===== config.mk =====
export PLATFORM = asap7
export DESIGN_NAME = out_uart_tx
export DESIGN_NICKNAME = d
export VERILOG_FILES = /design/src/rtl/out_uart_tx.sv
export SDC_FILE = /design/constraint.sdc
export NUM_CORES = 1
export LEC_CHECK = 0
export BUFFER_PORTS_ARGS = -buffer_cell BUFx2_ASAP7_75t_R
export CELL_PAD_IN_SITES_DETAIL_PLACEMENT = 0
export CELL_PAD_IN_SITES_GLOBAL_PLACEMENT = 2
export CORE_ASPECT_RATIO = 0.7
export CORE_UTILIZATION = 25
export CORNER = TC
export CTS_CLUSTER_DIAMETER = 5
export DETAILED_ROUTE_END_ITERATION = 16
export HOLD_SLACK_MARGIN = 3.0
export PLACE_DENSITY_LB_ADDON = 0.1
export SLEW_MARGIN = 20
export SYNTH_ARGS = -nofsm -noshare
export SYNTH_HDL_FRONTEND = slang
export SYNTH_SLANG_ARGS = --single-unit

===== constraint.sdc =====
# times in ps, capacitances in fF
create_clock -name clk -period 610 [get_ports clk]
set_input_delay 30.5 -clock clk [delete_from_list [all_inputs] [get_ports clk]]
set_output_delay 30.5 -clock clk [all_outputs]
set_load 3 [all_outputs]

===== src/rtl/out_uart_tx.sv =====
// out_uart_tx: captures each new value on the core's output bus, queues it in
// a small circular FIFO and serialises the queue as UART frames on one pin.
// Default build sends 8N1 frames (10*CLKS_PER_BIT cycles). Defining
// OUT_UART_TX_PARITY_EN inserts an even-parity bit (11*CLKS_PER_BIT cycles).
// tx is a registered copy of the level the FSM state calls for, so it lags
// the state register by one cycle.
module out_uart_tx #(
    parameter int CLKS_PER_BIT = 4,   // 2..255
    parameter int DEPTH        = 4    // power of two, 2..16
) (
    input  logic       clk,
    input  logic       rst,
    input  logic       en,
    input  logic [7:0] data_in,
    output logic       tx,
    output logic       busy,
    output logic       fifo_full,
    output logic       overflow
);

    localparam int         AW         = $clog2(DEPTH);
    localparam logic [AW:0] FULL_COUNT = (AW+1)'(DEPTH);
    localparam logic [7:0] BAUD_LAST  = 8'(CLKS_PER_BIT - 1);

`ifdef OUT_UART_TX_PARITY_EN
    typedef enum logic [2:0] {S_IDLE, S_START, S_DATA, S_PARITY, S_STOP} state_t;
`else
    typedef enum logic [1:0] {S_IDLE, S_START, S_DATA, S_STOP} state_t;
`endif

    // FIFO storage and bookkeeping
    logic [7:0]    r_mem [DEPTH];
    logic [AW-1:0] r_wr_ptr;
    logic [AW-1:0] r_rd_ptr;
    logic [AW:0]   r_count;

    // change detector and sticky drop flag
    logic [7:0] r_last;
    logic       r_primed;
    logic       r_overflow;

    // transmitter
    state_t     r_state, w_state_next;
    logic [7:0] r_baud, w_baud_next;
    logic [2:0] r_bit_idx, w_bit_idx_next;
    logic [7:0] r_shift, w_shift_next;
    logic       r_tx, w_tx_next;

    logic w_pop;
    logic w_push_req;
    logic w_push_ok;
    logic w_full;
    logic w_empty;
    logic w_baud_done;

    assign w_full      = (r_count == FULL_COUNT);
    assign w_empty     = (r_count == '0);
    assign w_baud_done = (r_baud == BAUD_LAST);

    // A capture is requested for the first value after reset and then only on change.
    assign w_push_req = en && (!r_primed || (data_in != r_last));
    // A full FIFO still accepts a push when the transmitter pops on the same edge.
    assign w_push_ok  = w_push_req && (!w_full || w_pop);

    // FIFO storage write; contents need no reset since count gates every read.
    always_ff @(posedge clk) begin
        if (w_push_ok) begin
            r_mem[r_wr_ptr] <= data_in;
        end
    end

    // Capture tracking, FIFO pointers/count and the sticky overflow flag.
    always_ff @(posedge clk) begin
        if (rst) begin
            r_wr_ptr   <= '0;
            r_rd_ptr   <= '0;
            r_count    <= '0;
            r_last     <= 8'h00;
            r_primed   <= 1'b0;
            r_overflow <= 1'b0;
        end else begin
            if (w_push_req) begin
                r_last   <= data_in;
                r_primed <= 1'b1;
            end
            if (w_push_ok) begin
                r_wr_ptr <= r_wr_ptr + AW'(1);
            end
            if (w_pop) begin
                r_rd_ptr <= r_rd_ptr + AW'(1);
            end
            if (w_push_ok && !w_pop) begin
                r_count <= r_count + (AW+1)'(1);
            end else if (!w_push_ok && w_pop) begin
                r_count <= r_count - (AW+1)'(1);
            end
            if (w_push_req && w_full && !w_pop) begin
                r_overflow <= 1'b1;
            end
        end
    end

    // Transmitter state register and the registered tx level.
    always_ff @(posedge clk) begin
        if (rst) begin
            r_state   <= S_IDLE;
            r_baud    <= 8'd0;
            r_bit_idx <= 3'd0;
            r_shift   <= 8'h00;
            r_tx      <= 1'b1;
        end else begin
            r_state   <= w_state_next;
            r_baud    <= w_baud_next;
            r_bit_idx <= w_bit_idx_next;
            r_shift   <= w_shift_next;
            r_tx      <= w_tx_next;
        end
    end

    // Next-state, baud/bit counting and the line level for the current state.
    always_comb begin
        w_state_next   = r_state;
        w_baud_next    = r_baud;
        w_bit_idx_next = r_bit_idx;
        w_shift_next   = r_shift;
        w_tx_next      = 1'b1;
        w_pop          = 1'b0;
        case (r_state)
            S_IDLE: begin
                w_tx_next = 1'b1;
                if (!w_empty) begin
                    w_pop        = 1'b1;
                    w_shift_next = r_mem[r_rd_ptr];
                    w_baud_next  = 8'd0;
                    w_state_next = S_START;
                end
            end
            S_START: begin
                w_tx_next = 1'b0;
                if (w_baud_done) begin
                    w_baud_next    = 8'd0;
                    w_bit_idx_next = 3'd0;
                    w_state_next   = S_DATA;
                end else begin
                    w_baud_next = r_baud + 8'd1;
                end
            end
            S_DATA: begin
                w_tx_next = r_shift[r_bit_idx];
                if (w_baud_done) begin
                    w_baud_next = 8'd0;
                    if (r_bit_idx == 3'd7) begin
`ifdef OUT_UART_TX_PARITY_EN
                        w_state_next = S_PARITY;
`else
                        w_state_next = S_STOP;
`endif
                    end else begin
                        w_bit_idx_next = r_bit_idx + 3'd1;
                    end
                end else begin
                    w_baud_next = r_baud + 8'd1;
                end
            end
`ifdef OUT_UART_TX_PARITY_EN
            S_PARITY: begin
                w_tx_next = ^r_shift;
                if (w_baud_done) begin
                    w_baud_next  = 8'd0;
                    w_state_next = S_STOP;
                end else begin
                    w_baud_next = r_baud + 8'd1;
                end
            end
`endif
            S_STOP: begin
                w_tx_next = 1'b1;
                if (w_baud_done) begin
                    w_baud_next  = 8'd0;
                    w_state_next = S_IDLE;
                end else begin
                    w_baud_next = r_baud + 8'd1;
                end
            end
            default: begin
                w_state_next = S_IDLE;
            end
        endcase
    end

    assign tx        = r_tx;
    assign busy      = (r_state != S_IDLE) || !w_empty;
    assign fifo_full = w_full;
    assign overflow  = r_overflow;

endmodule

==> summary.md, run 1 <==
| Metric | Value |
|---|---|
| Status | `finished clean` |
| Core box area | `207 µm²` |
| Type of the tightest min-delay check | `in -> reg` |
| Largest family of logic cells by synthesized area | `simple AND/OR/NAND/NOR gates` |
| Placed Cells | `around 510` |
| Fraction of layout cells with a size suffix above 1 | `0.271` |
| Endpoints failing hold | `0` |
| Vias in the first global route | `~3200` |
| Buffers & Inverters on Critical Path | `0` |
| Max stage delay on crit path | `85 ps` |
| Final WL | `~1200 µm` |
| Clk_skew | `roughly 4.2 ps` |
| Detailed Routing Iterations Pass 1 | `3` |
| First-pass GRT wire length | `between 1500 and 2000 µm` |
| Vert. Die Dim | `around 14 µm` |
| Post-route minimum period | `between 300 and 400 ps` |
| Critical Path Source | `r_last[4]` |
| FF+latch count, synth | `71` |
| Placed wire-length estimate | `between 800 and 900 µm` |
| Critical Path End Type | `flip-flop` |
| Remaining DRCs | `0` |
| F_max | `about 2800 MHz` |
| Die X | `a little under 20 µm` |
| Worst Path Class, Setup | `reg -> reg` |
| DRT iter0 DRCs | `83` |
| XOR/XNOR Fraction of Synth Area | `0.0276` |
| FF-to-FF End | `r_wr_ptr[1]` |
| Antenna-violating nets left | `0` |
| CP required | `663 ps` |
| Io pins | `15` |
| Drt wl/cell | `roughly 2.2 µm` |
| Crit path DAT | `~410 ps` |
| Most frequent cells in the layout | `DFFHQNx1, INVx1, AND3x1, NAND2x1, AO21x1` |
| Crit path capture | `r_wr_ptr[1]` |
| Final #Nets | `441` |
| Seq/Total Area, Yosys | `0.389` |
| Maximum clock path buffer count | `2` |
| Unrepaired setup endpoints after global routing | `false` |
| Pins Over Slew Limit | `0` |
| Leak Pwr | `48.2 nW` |
| GP Congestion | `between 0.5 and 0.6` |
| Largest net degree at the start of global routing | `44` |
| Pwr Density | `around 8500 nW/µm²` |
| GR Overflow Total | `0` |
| Simple-Gate Fraction of Synth Area | `0.251` |
| Cells after synthesis | `roughly 430` |
| Initial Util | `0.258` |
| Endpoints failing setup | `0` |
| CP max FO | `43` |
| WP depth | `5` |
| Row cnt | `44` |
| Maximum vdd ir drop | `~1.5 mV` |
| Synth Net Count | `439` |
| Clock buffer count from CTS | `9` |
| Post-Syn Area | `53.3 µm²` |
| Layout Cells excl Fill | `523` |
| P&R area growth vs syn | `7.41%` |
| Number of port buffers | `14` |
| Clk Latency, worst-skew pair | `65 ps` |
| Compound-cell area share of the yosys netlist | `0.245` |
| Syn_area_per_cell | `0.125 µm²` |
| Post-synthesis adder-cell area fraction | `0` |
| Netlist cell types | `37` |
| Worst Reg2Reg Path Length in Cells | `5` |
| WHS | `about 6.3 ps` |
| Synth warn | `1` |
| Htree depth | `3` |
| Maxcap violations | `0` |
| Clock-pin slew on the worst setup and hold paths | `about 24 ps` |
| Kind of cell adding the most delay to the critical path | `simple AND/OR/NAND/NOR gates` |
| Final Cycle Share | `0.587` |
| R2R Path Start | `r_last[4]` |
| CP Launch Type | `flip-flop` |
| Overall Global Routing Usage | `0.0530` |
| Reg2Reg Setup Slack | `around 250 ps` |
| Post-CTS Setup Inserts | `0` |
| Vias per cell | `~6.9` |
| Root Driver | `BUFx4` |
| Async SR Flop Fraction | `0` |
| Cell chain of the critical path | `XNOR2x1, OR5x1, OA31x2, NAND2x2, AND3x2` |
| Worst path slowest cell | `OA31x2` |
| Worst Max-Slew Pin Slew | `around 190 ps` |
| Core Util, Final | `0.277` |
| Die area | `276 µm²` |
| Inserted Diodes | `0` |
| CTS tree | `built` |
| Pwr Total | `around 500 µW` |
| Slew HR | `0.418` |
| Main synth FF type | `DFFHQNx1` |
| Total negative setup slack | `0 ps` |
| CTS sink count | `71` |
| Commonest non-fill, non-tap cell in the layout | `DFFHQNx1` |
| Vias | `around 3600` |
[per-stage QoR]
| stage | cell area [µm²] | setup slack, ps |
|---|---|---|
| 6_report | 57.2 | 252 |
| 5_1_grt | 57.2 | 239 |
| 4_1_cts | 57.2 | 254 |
| 3_5_place_dp | 54.8 | 253 |
| 3_3_place_gp | 54.8 | 255 |
| 2_1_floorplan | 53.3 | 339 |
[cell families (layout without fill, tap and decap cells)]
logic type / after synthesis / in the layout
and+or+nand+nor: 144 / 144
buffers and inverters: 83 / 90
xor gates and xnor gates: 9 / 9
AOI/OAI and AO/OA: 121 / 121
DFF: 71 / 71
[Yosys cell counts (3+ instances only)]
| cell | number | area, µm² |
|---|---|---|
| BUFx3 | 10 | 0.875 |
| NAND2x2 | 4 | 0.583 |
| OR2x2 | 4 | 0.350 |
| AOI21x1 | 6 | 0.700 |
| AO32x1 | 3 | 0.350 |
| OR4x1 | 3 | 0.306 |
| AND4x1 | 3 | 0.306 |
| AO21x1 | 41 | 3.59 |
| NOR2x1 | 14 | 1.22 |
| AND5x1 | 3 | 0.350 |
| OAI21x1 | 7 | 0.816 |
| INVx1 | 57 | 2.49 |
| AND3x1 | 41 | 3.59 |
| OA211x2 | 31 | 3.62 |
| AND2x2 | 9 | 0.787 |
| OR3x1 | 14 | 1.22 |
| DFFHQNx1 | 71 | 20.7 |
| BUFx2 | 14 | 1.02 |
| NAND2x1 | 41 | 3.59 |
| OA21x2 | 24 | 2.45 |
| XOR2x2 | 5 | 0.802 |
[report_power, final]
group          internal (mW)  switching, mW
combinational         0.0745         0.0778
clock                 0.0714         0.0528
sequential             0.186         0.0234
[sequential cells by signal, indices dropped and copies added, names as in the netlist]
signal     count
r_mem         32
r_primed       1
tx             1
r_rd_ptr       2
r_baud         8
r_last         8
r_shift        8
r_state        2
r_wr_ptr       2
r_bit_idx      3
overflow       1
r_count        3
[area by class of cell]
| cell class | instances | area (µm²) |
|---|---|---|
| sequential | 71 | 20.7 |
| tap | 88 | 2.57 |
| timing repair buffer | 17 | 1.25 |
| clock buffer | 14 | 2.17 |
| fill | 946 | 149 |
| inverter | 57 | 2.49 |
| multi-input combinational | 274 | 27.9 |
| clock inverter | 2 | 0.146 |
[per-layer routing]
metal  wire (µm)  vias up  GRT usage
M3           508      112     0.0928
M2           596     2022      0.135
M5            21        0     0.0135
M6             0        0          0
M4            49       21     0.0173
M1             -     1462          -
M7             0        -          0
[how the worst min path moves through the flow]
stage	start	end	slack [ps]	depth (start not counted)
floorplan	en	r_primed	41	1
global placement	r_mem[3][3]	r_mem[3][3]	65	2
detailed placement	r_mem[3][1]	r_mem[3][1]	65	2
CTS	data_in[6]	r_last[6]	5	2
global route	data_in[6]	r_last[6]	3	2
finish	data_in[6]	r_last[6]	6	2
[repair_timing]
item                                    4_1_cts  5_1_grt
endpoints found under the setup margin        0        0
hold buffers                                  2        0
resized for setup                             0        0
hold endpoints to repair                      4        0
(Power assumes the default switching activity.)
==> inputs of run 2 (changes only) <==
==> constraint.sdc (replaced) <==
# times in ps, capacitances in fF
create_clock -name clk -period 350 [get_ports clk]
set_input_delay 17.5 -clock clk [delete_from_list [all_inputs] [get_ports clk]]
set_output_delay 17.5 -clock clk [all_outputs]
set_load 3 [all_outputs]
==> summary.md, run 2 (same netlist as run 1, synthesis figures left out) <==
| Metric | Value |
|---|---|
| Status | `finished clean` |
| Maxcap violations | `0` |
| Multi-input logic area | `27.9 µm²` |
| Core box area | `a little over 200 µm²` |
| Final Cycle Share | `0.897` |
| Final setup margin | `36.2 ps` |
| Switching Fraction | `0.316` |
| Total negative setup slack | `0 ps` |
| Critical Path End Type | `flip-flop` |
| Number of fill cells | `964` |
| Clk_skew | `4.98 ps` |
| Clock buffer count from CTS | `9` |
| P&R area growth vs syn | `10.5%` |
| Reg with most FFs | `r_mem` |
| Slew HR | `0.408` |
| Post-CTS Setup Inserts | `0` |
| Vias per cell | `6.88` |
| CTS sink count | `slightly above 70` |
| Maximum clock path buffer count | `2` |
| GR Overflow Total | `0` |
| Io pins | `15` |
| Vert. Die Dim | `between 10 and 15 µm` |
| First-pass GRT wire length | `roughly 1800 µm` |
| Final WL | `approximately 1200 µm` |
| Antenna-violating nets left | `0` |
| Maximum vdd ir drop | `2.48 mV` |
| Inserted Diodes | `0` |
| Final #Nets | `460` |
| Detailed Routing Iterations Pass 1 | `3` |
| Htree depth | `3` |
| Leak Pwr | `just over 50 nW` |
| Crit path DAT | `approximately 370 ps` |
| Hold_buf cts | `11` |
| Vias in the first global route | `roughly 3400` |
| Remaining DRCs | `0` |
| Largest net degree at the start of global routing | `36` |
| Worst Reg2Reg Path Length in Cells | `6` |
| F_max | `3190 MHz` |
| Endpoints failing hold | `0` |
| Post-CTS sizing | `0` |
| Clock-pin slew on the worst setup and hold paths | `23 ps` |
| Post-route minimum period | `314 ps` |
| NetSw | `273 µW` |
| Fraction of layout cells with a size suffix above 1 | `0.302` |
| Largest register FFs | `32` |
| Unrepaired setup endpoints after global routing | `false` |
| Most frequent cells in the layout | `DFFHQNx1, INVx1, AND3x1, NAND2x1, AO21x1` |
| Clk Latency, worst-skew pair | `65 ps` |
| Type of the tightest min-delay check | `in -> reg` |
| GP Congestion | `~0.52` |
| Internal | `589 µW` |
| Endpoints failing setup | `0` |
| Pwr Density | `14600 nW/µm²` |
| Clock power share | `0.253` |
| Worst slack at placement | `50.2 ps` |
| Die X | `between 15 and 20 µm` |
| Comb pwr share | `0.332` |
| Worst Max-Slew Pin Slew | `189 ps` |
| Row cnt | `between 40 and 50` |
| Placed Cells | `514` |
| Pins Over Slew Limit | `0` |
| Placed wire-length estimate | `slightly above 800 µm` |
| CTS tree | `built` |
| CP required | `403 ps` |
| Pwr Total | `862 µW` |
| Share of total power in sequential cells | `0.415` |
| Commonest non-fill, non-tap cell in the layout | `DFFHQNx1` |
| Reg area | `20.7 µm²` |
| DRT iter0 DRCs | `71` |
| CP max FO | `35` |
| Root Driver | `BUFx4` |
| Initial Util | `0.258` |
| Vias | `between 3000 and 4000` |
| Worst Path Class, Setup | `reg -> reg` |
| Die area | `approximately 280 µm²` |
| Worst Hold Path Cells | `3` |
| Layout Cells excl Fill | `between 500 and 600` |
| Drt wl/cell | `approximately 2.2 µm` |
| Number of port buffers | `14` |
| CP Launch Type | `flip-flop` |
| Overall Global Routing Usage | `0.0532` |
## run 2: cell count changes in the layout (fill, tap and decap cells not counted)
cell,change
BUFx6f,+2
BUFx3,+7
BUFx2,+10
## run 2: path summary, 6_finish.rpt
check                            startpoint     endpoint  slack (ps)
worst max-delay path              r_last[5]  r_mem[1][7]          36
worst min-delay path             data_in[6]    r_last[6]          10
worst max register to register    r_last[5]  r_mem[1][7]          36
worst min register to register  r_mem[3][5]  r_mem[3][5]          65
## run 2: per-layer routing
metal	wire length (µm)	vias to the layer above	global-route usage
M1	-	1499	-
M2	591	2098	0.134
M3	516	110	0.0954
M4	47	20	0.0165
M5	21	0	0.0132
M6	0	0	0
M7	0	-	0
## run 2: cell type report
type	instances	area share
Sequential cell	71	0.352
Timing Repair Buffer	36	0.0490
Clock buffer	14	0.0369
Inverter	57	0.0423
Clock inverter	2	0.00248
Tap cell	88	0.0436
Multi-Input combinational cell	274	0.474
## run 2: power groups by stage
stage | registers [mW] | logic, mW | clock network (mW)
floorplan | 0.360 | 0.253 | 0
global placement | 0.369 | 0.288 | 0
detailed placement | 0.369 | 0.287 | 0
CTS | 0.358 | 0.290 | 0.222
global route | 0.361 | 0.304 | 0.229
finish | 0.358 | 0.286 | 0.218
## run 2: through the flow
stage           util  hold WS (ps)  area [µm²]
6_report       0.285          10.4        58.9
5_1_grt        0.285          8.59        58.9
4_1_cts        0.285          3.60        58.8
3_5_place_dp   0.270          53.6        55.7
3_3_place_gp   0.270          53.9        55.7
2_1_floorplan      -          28.2        53.3
## run 2: critical path: stages, from the launching register on
cell and delay [ps]:
DFFHQNx1 68, XNOR2x1 28, OR5x1 53, OA31x2 34, BUFx6f 30, NAND2x2 40, OA21x2 29
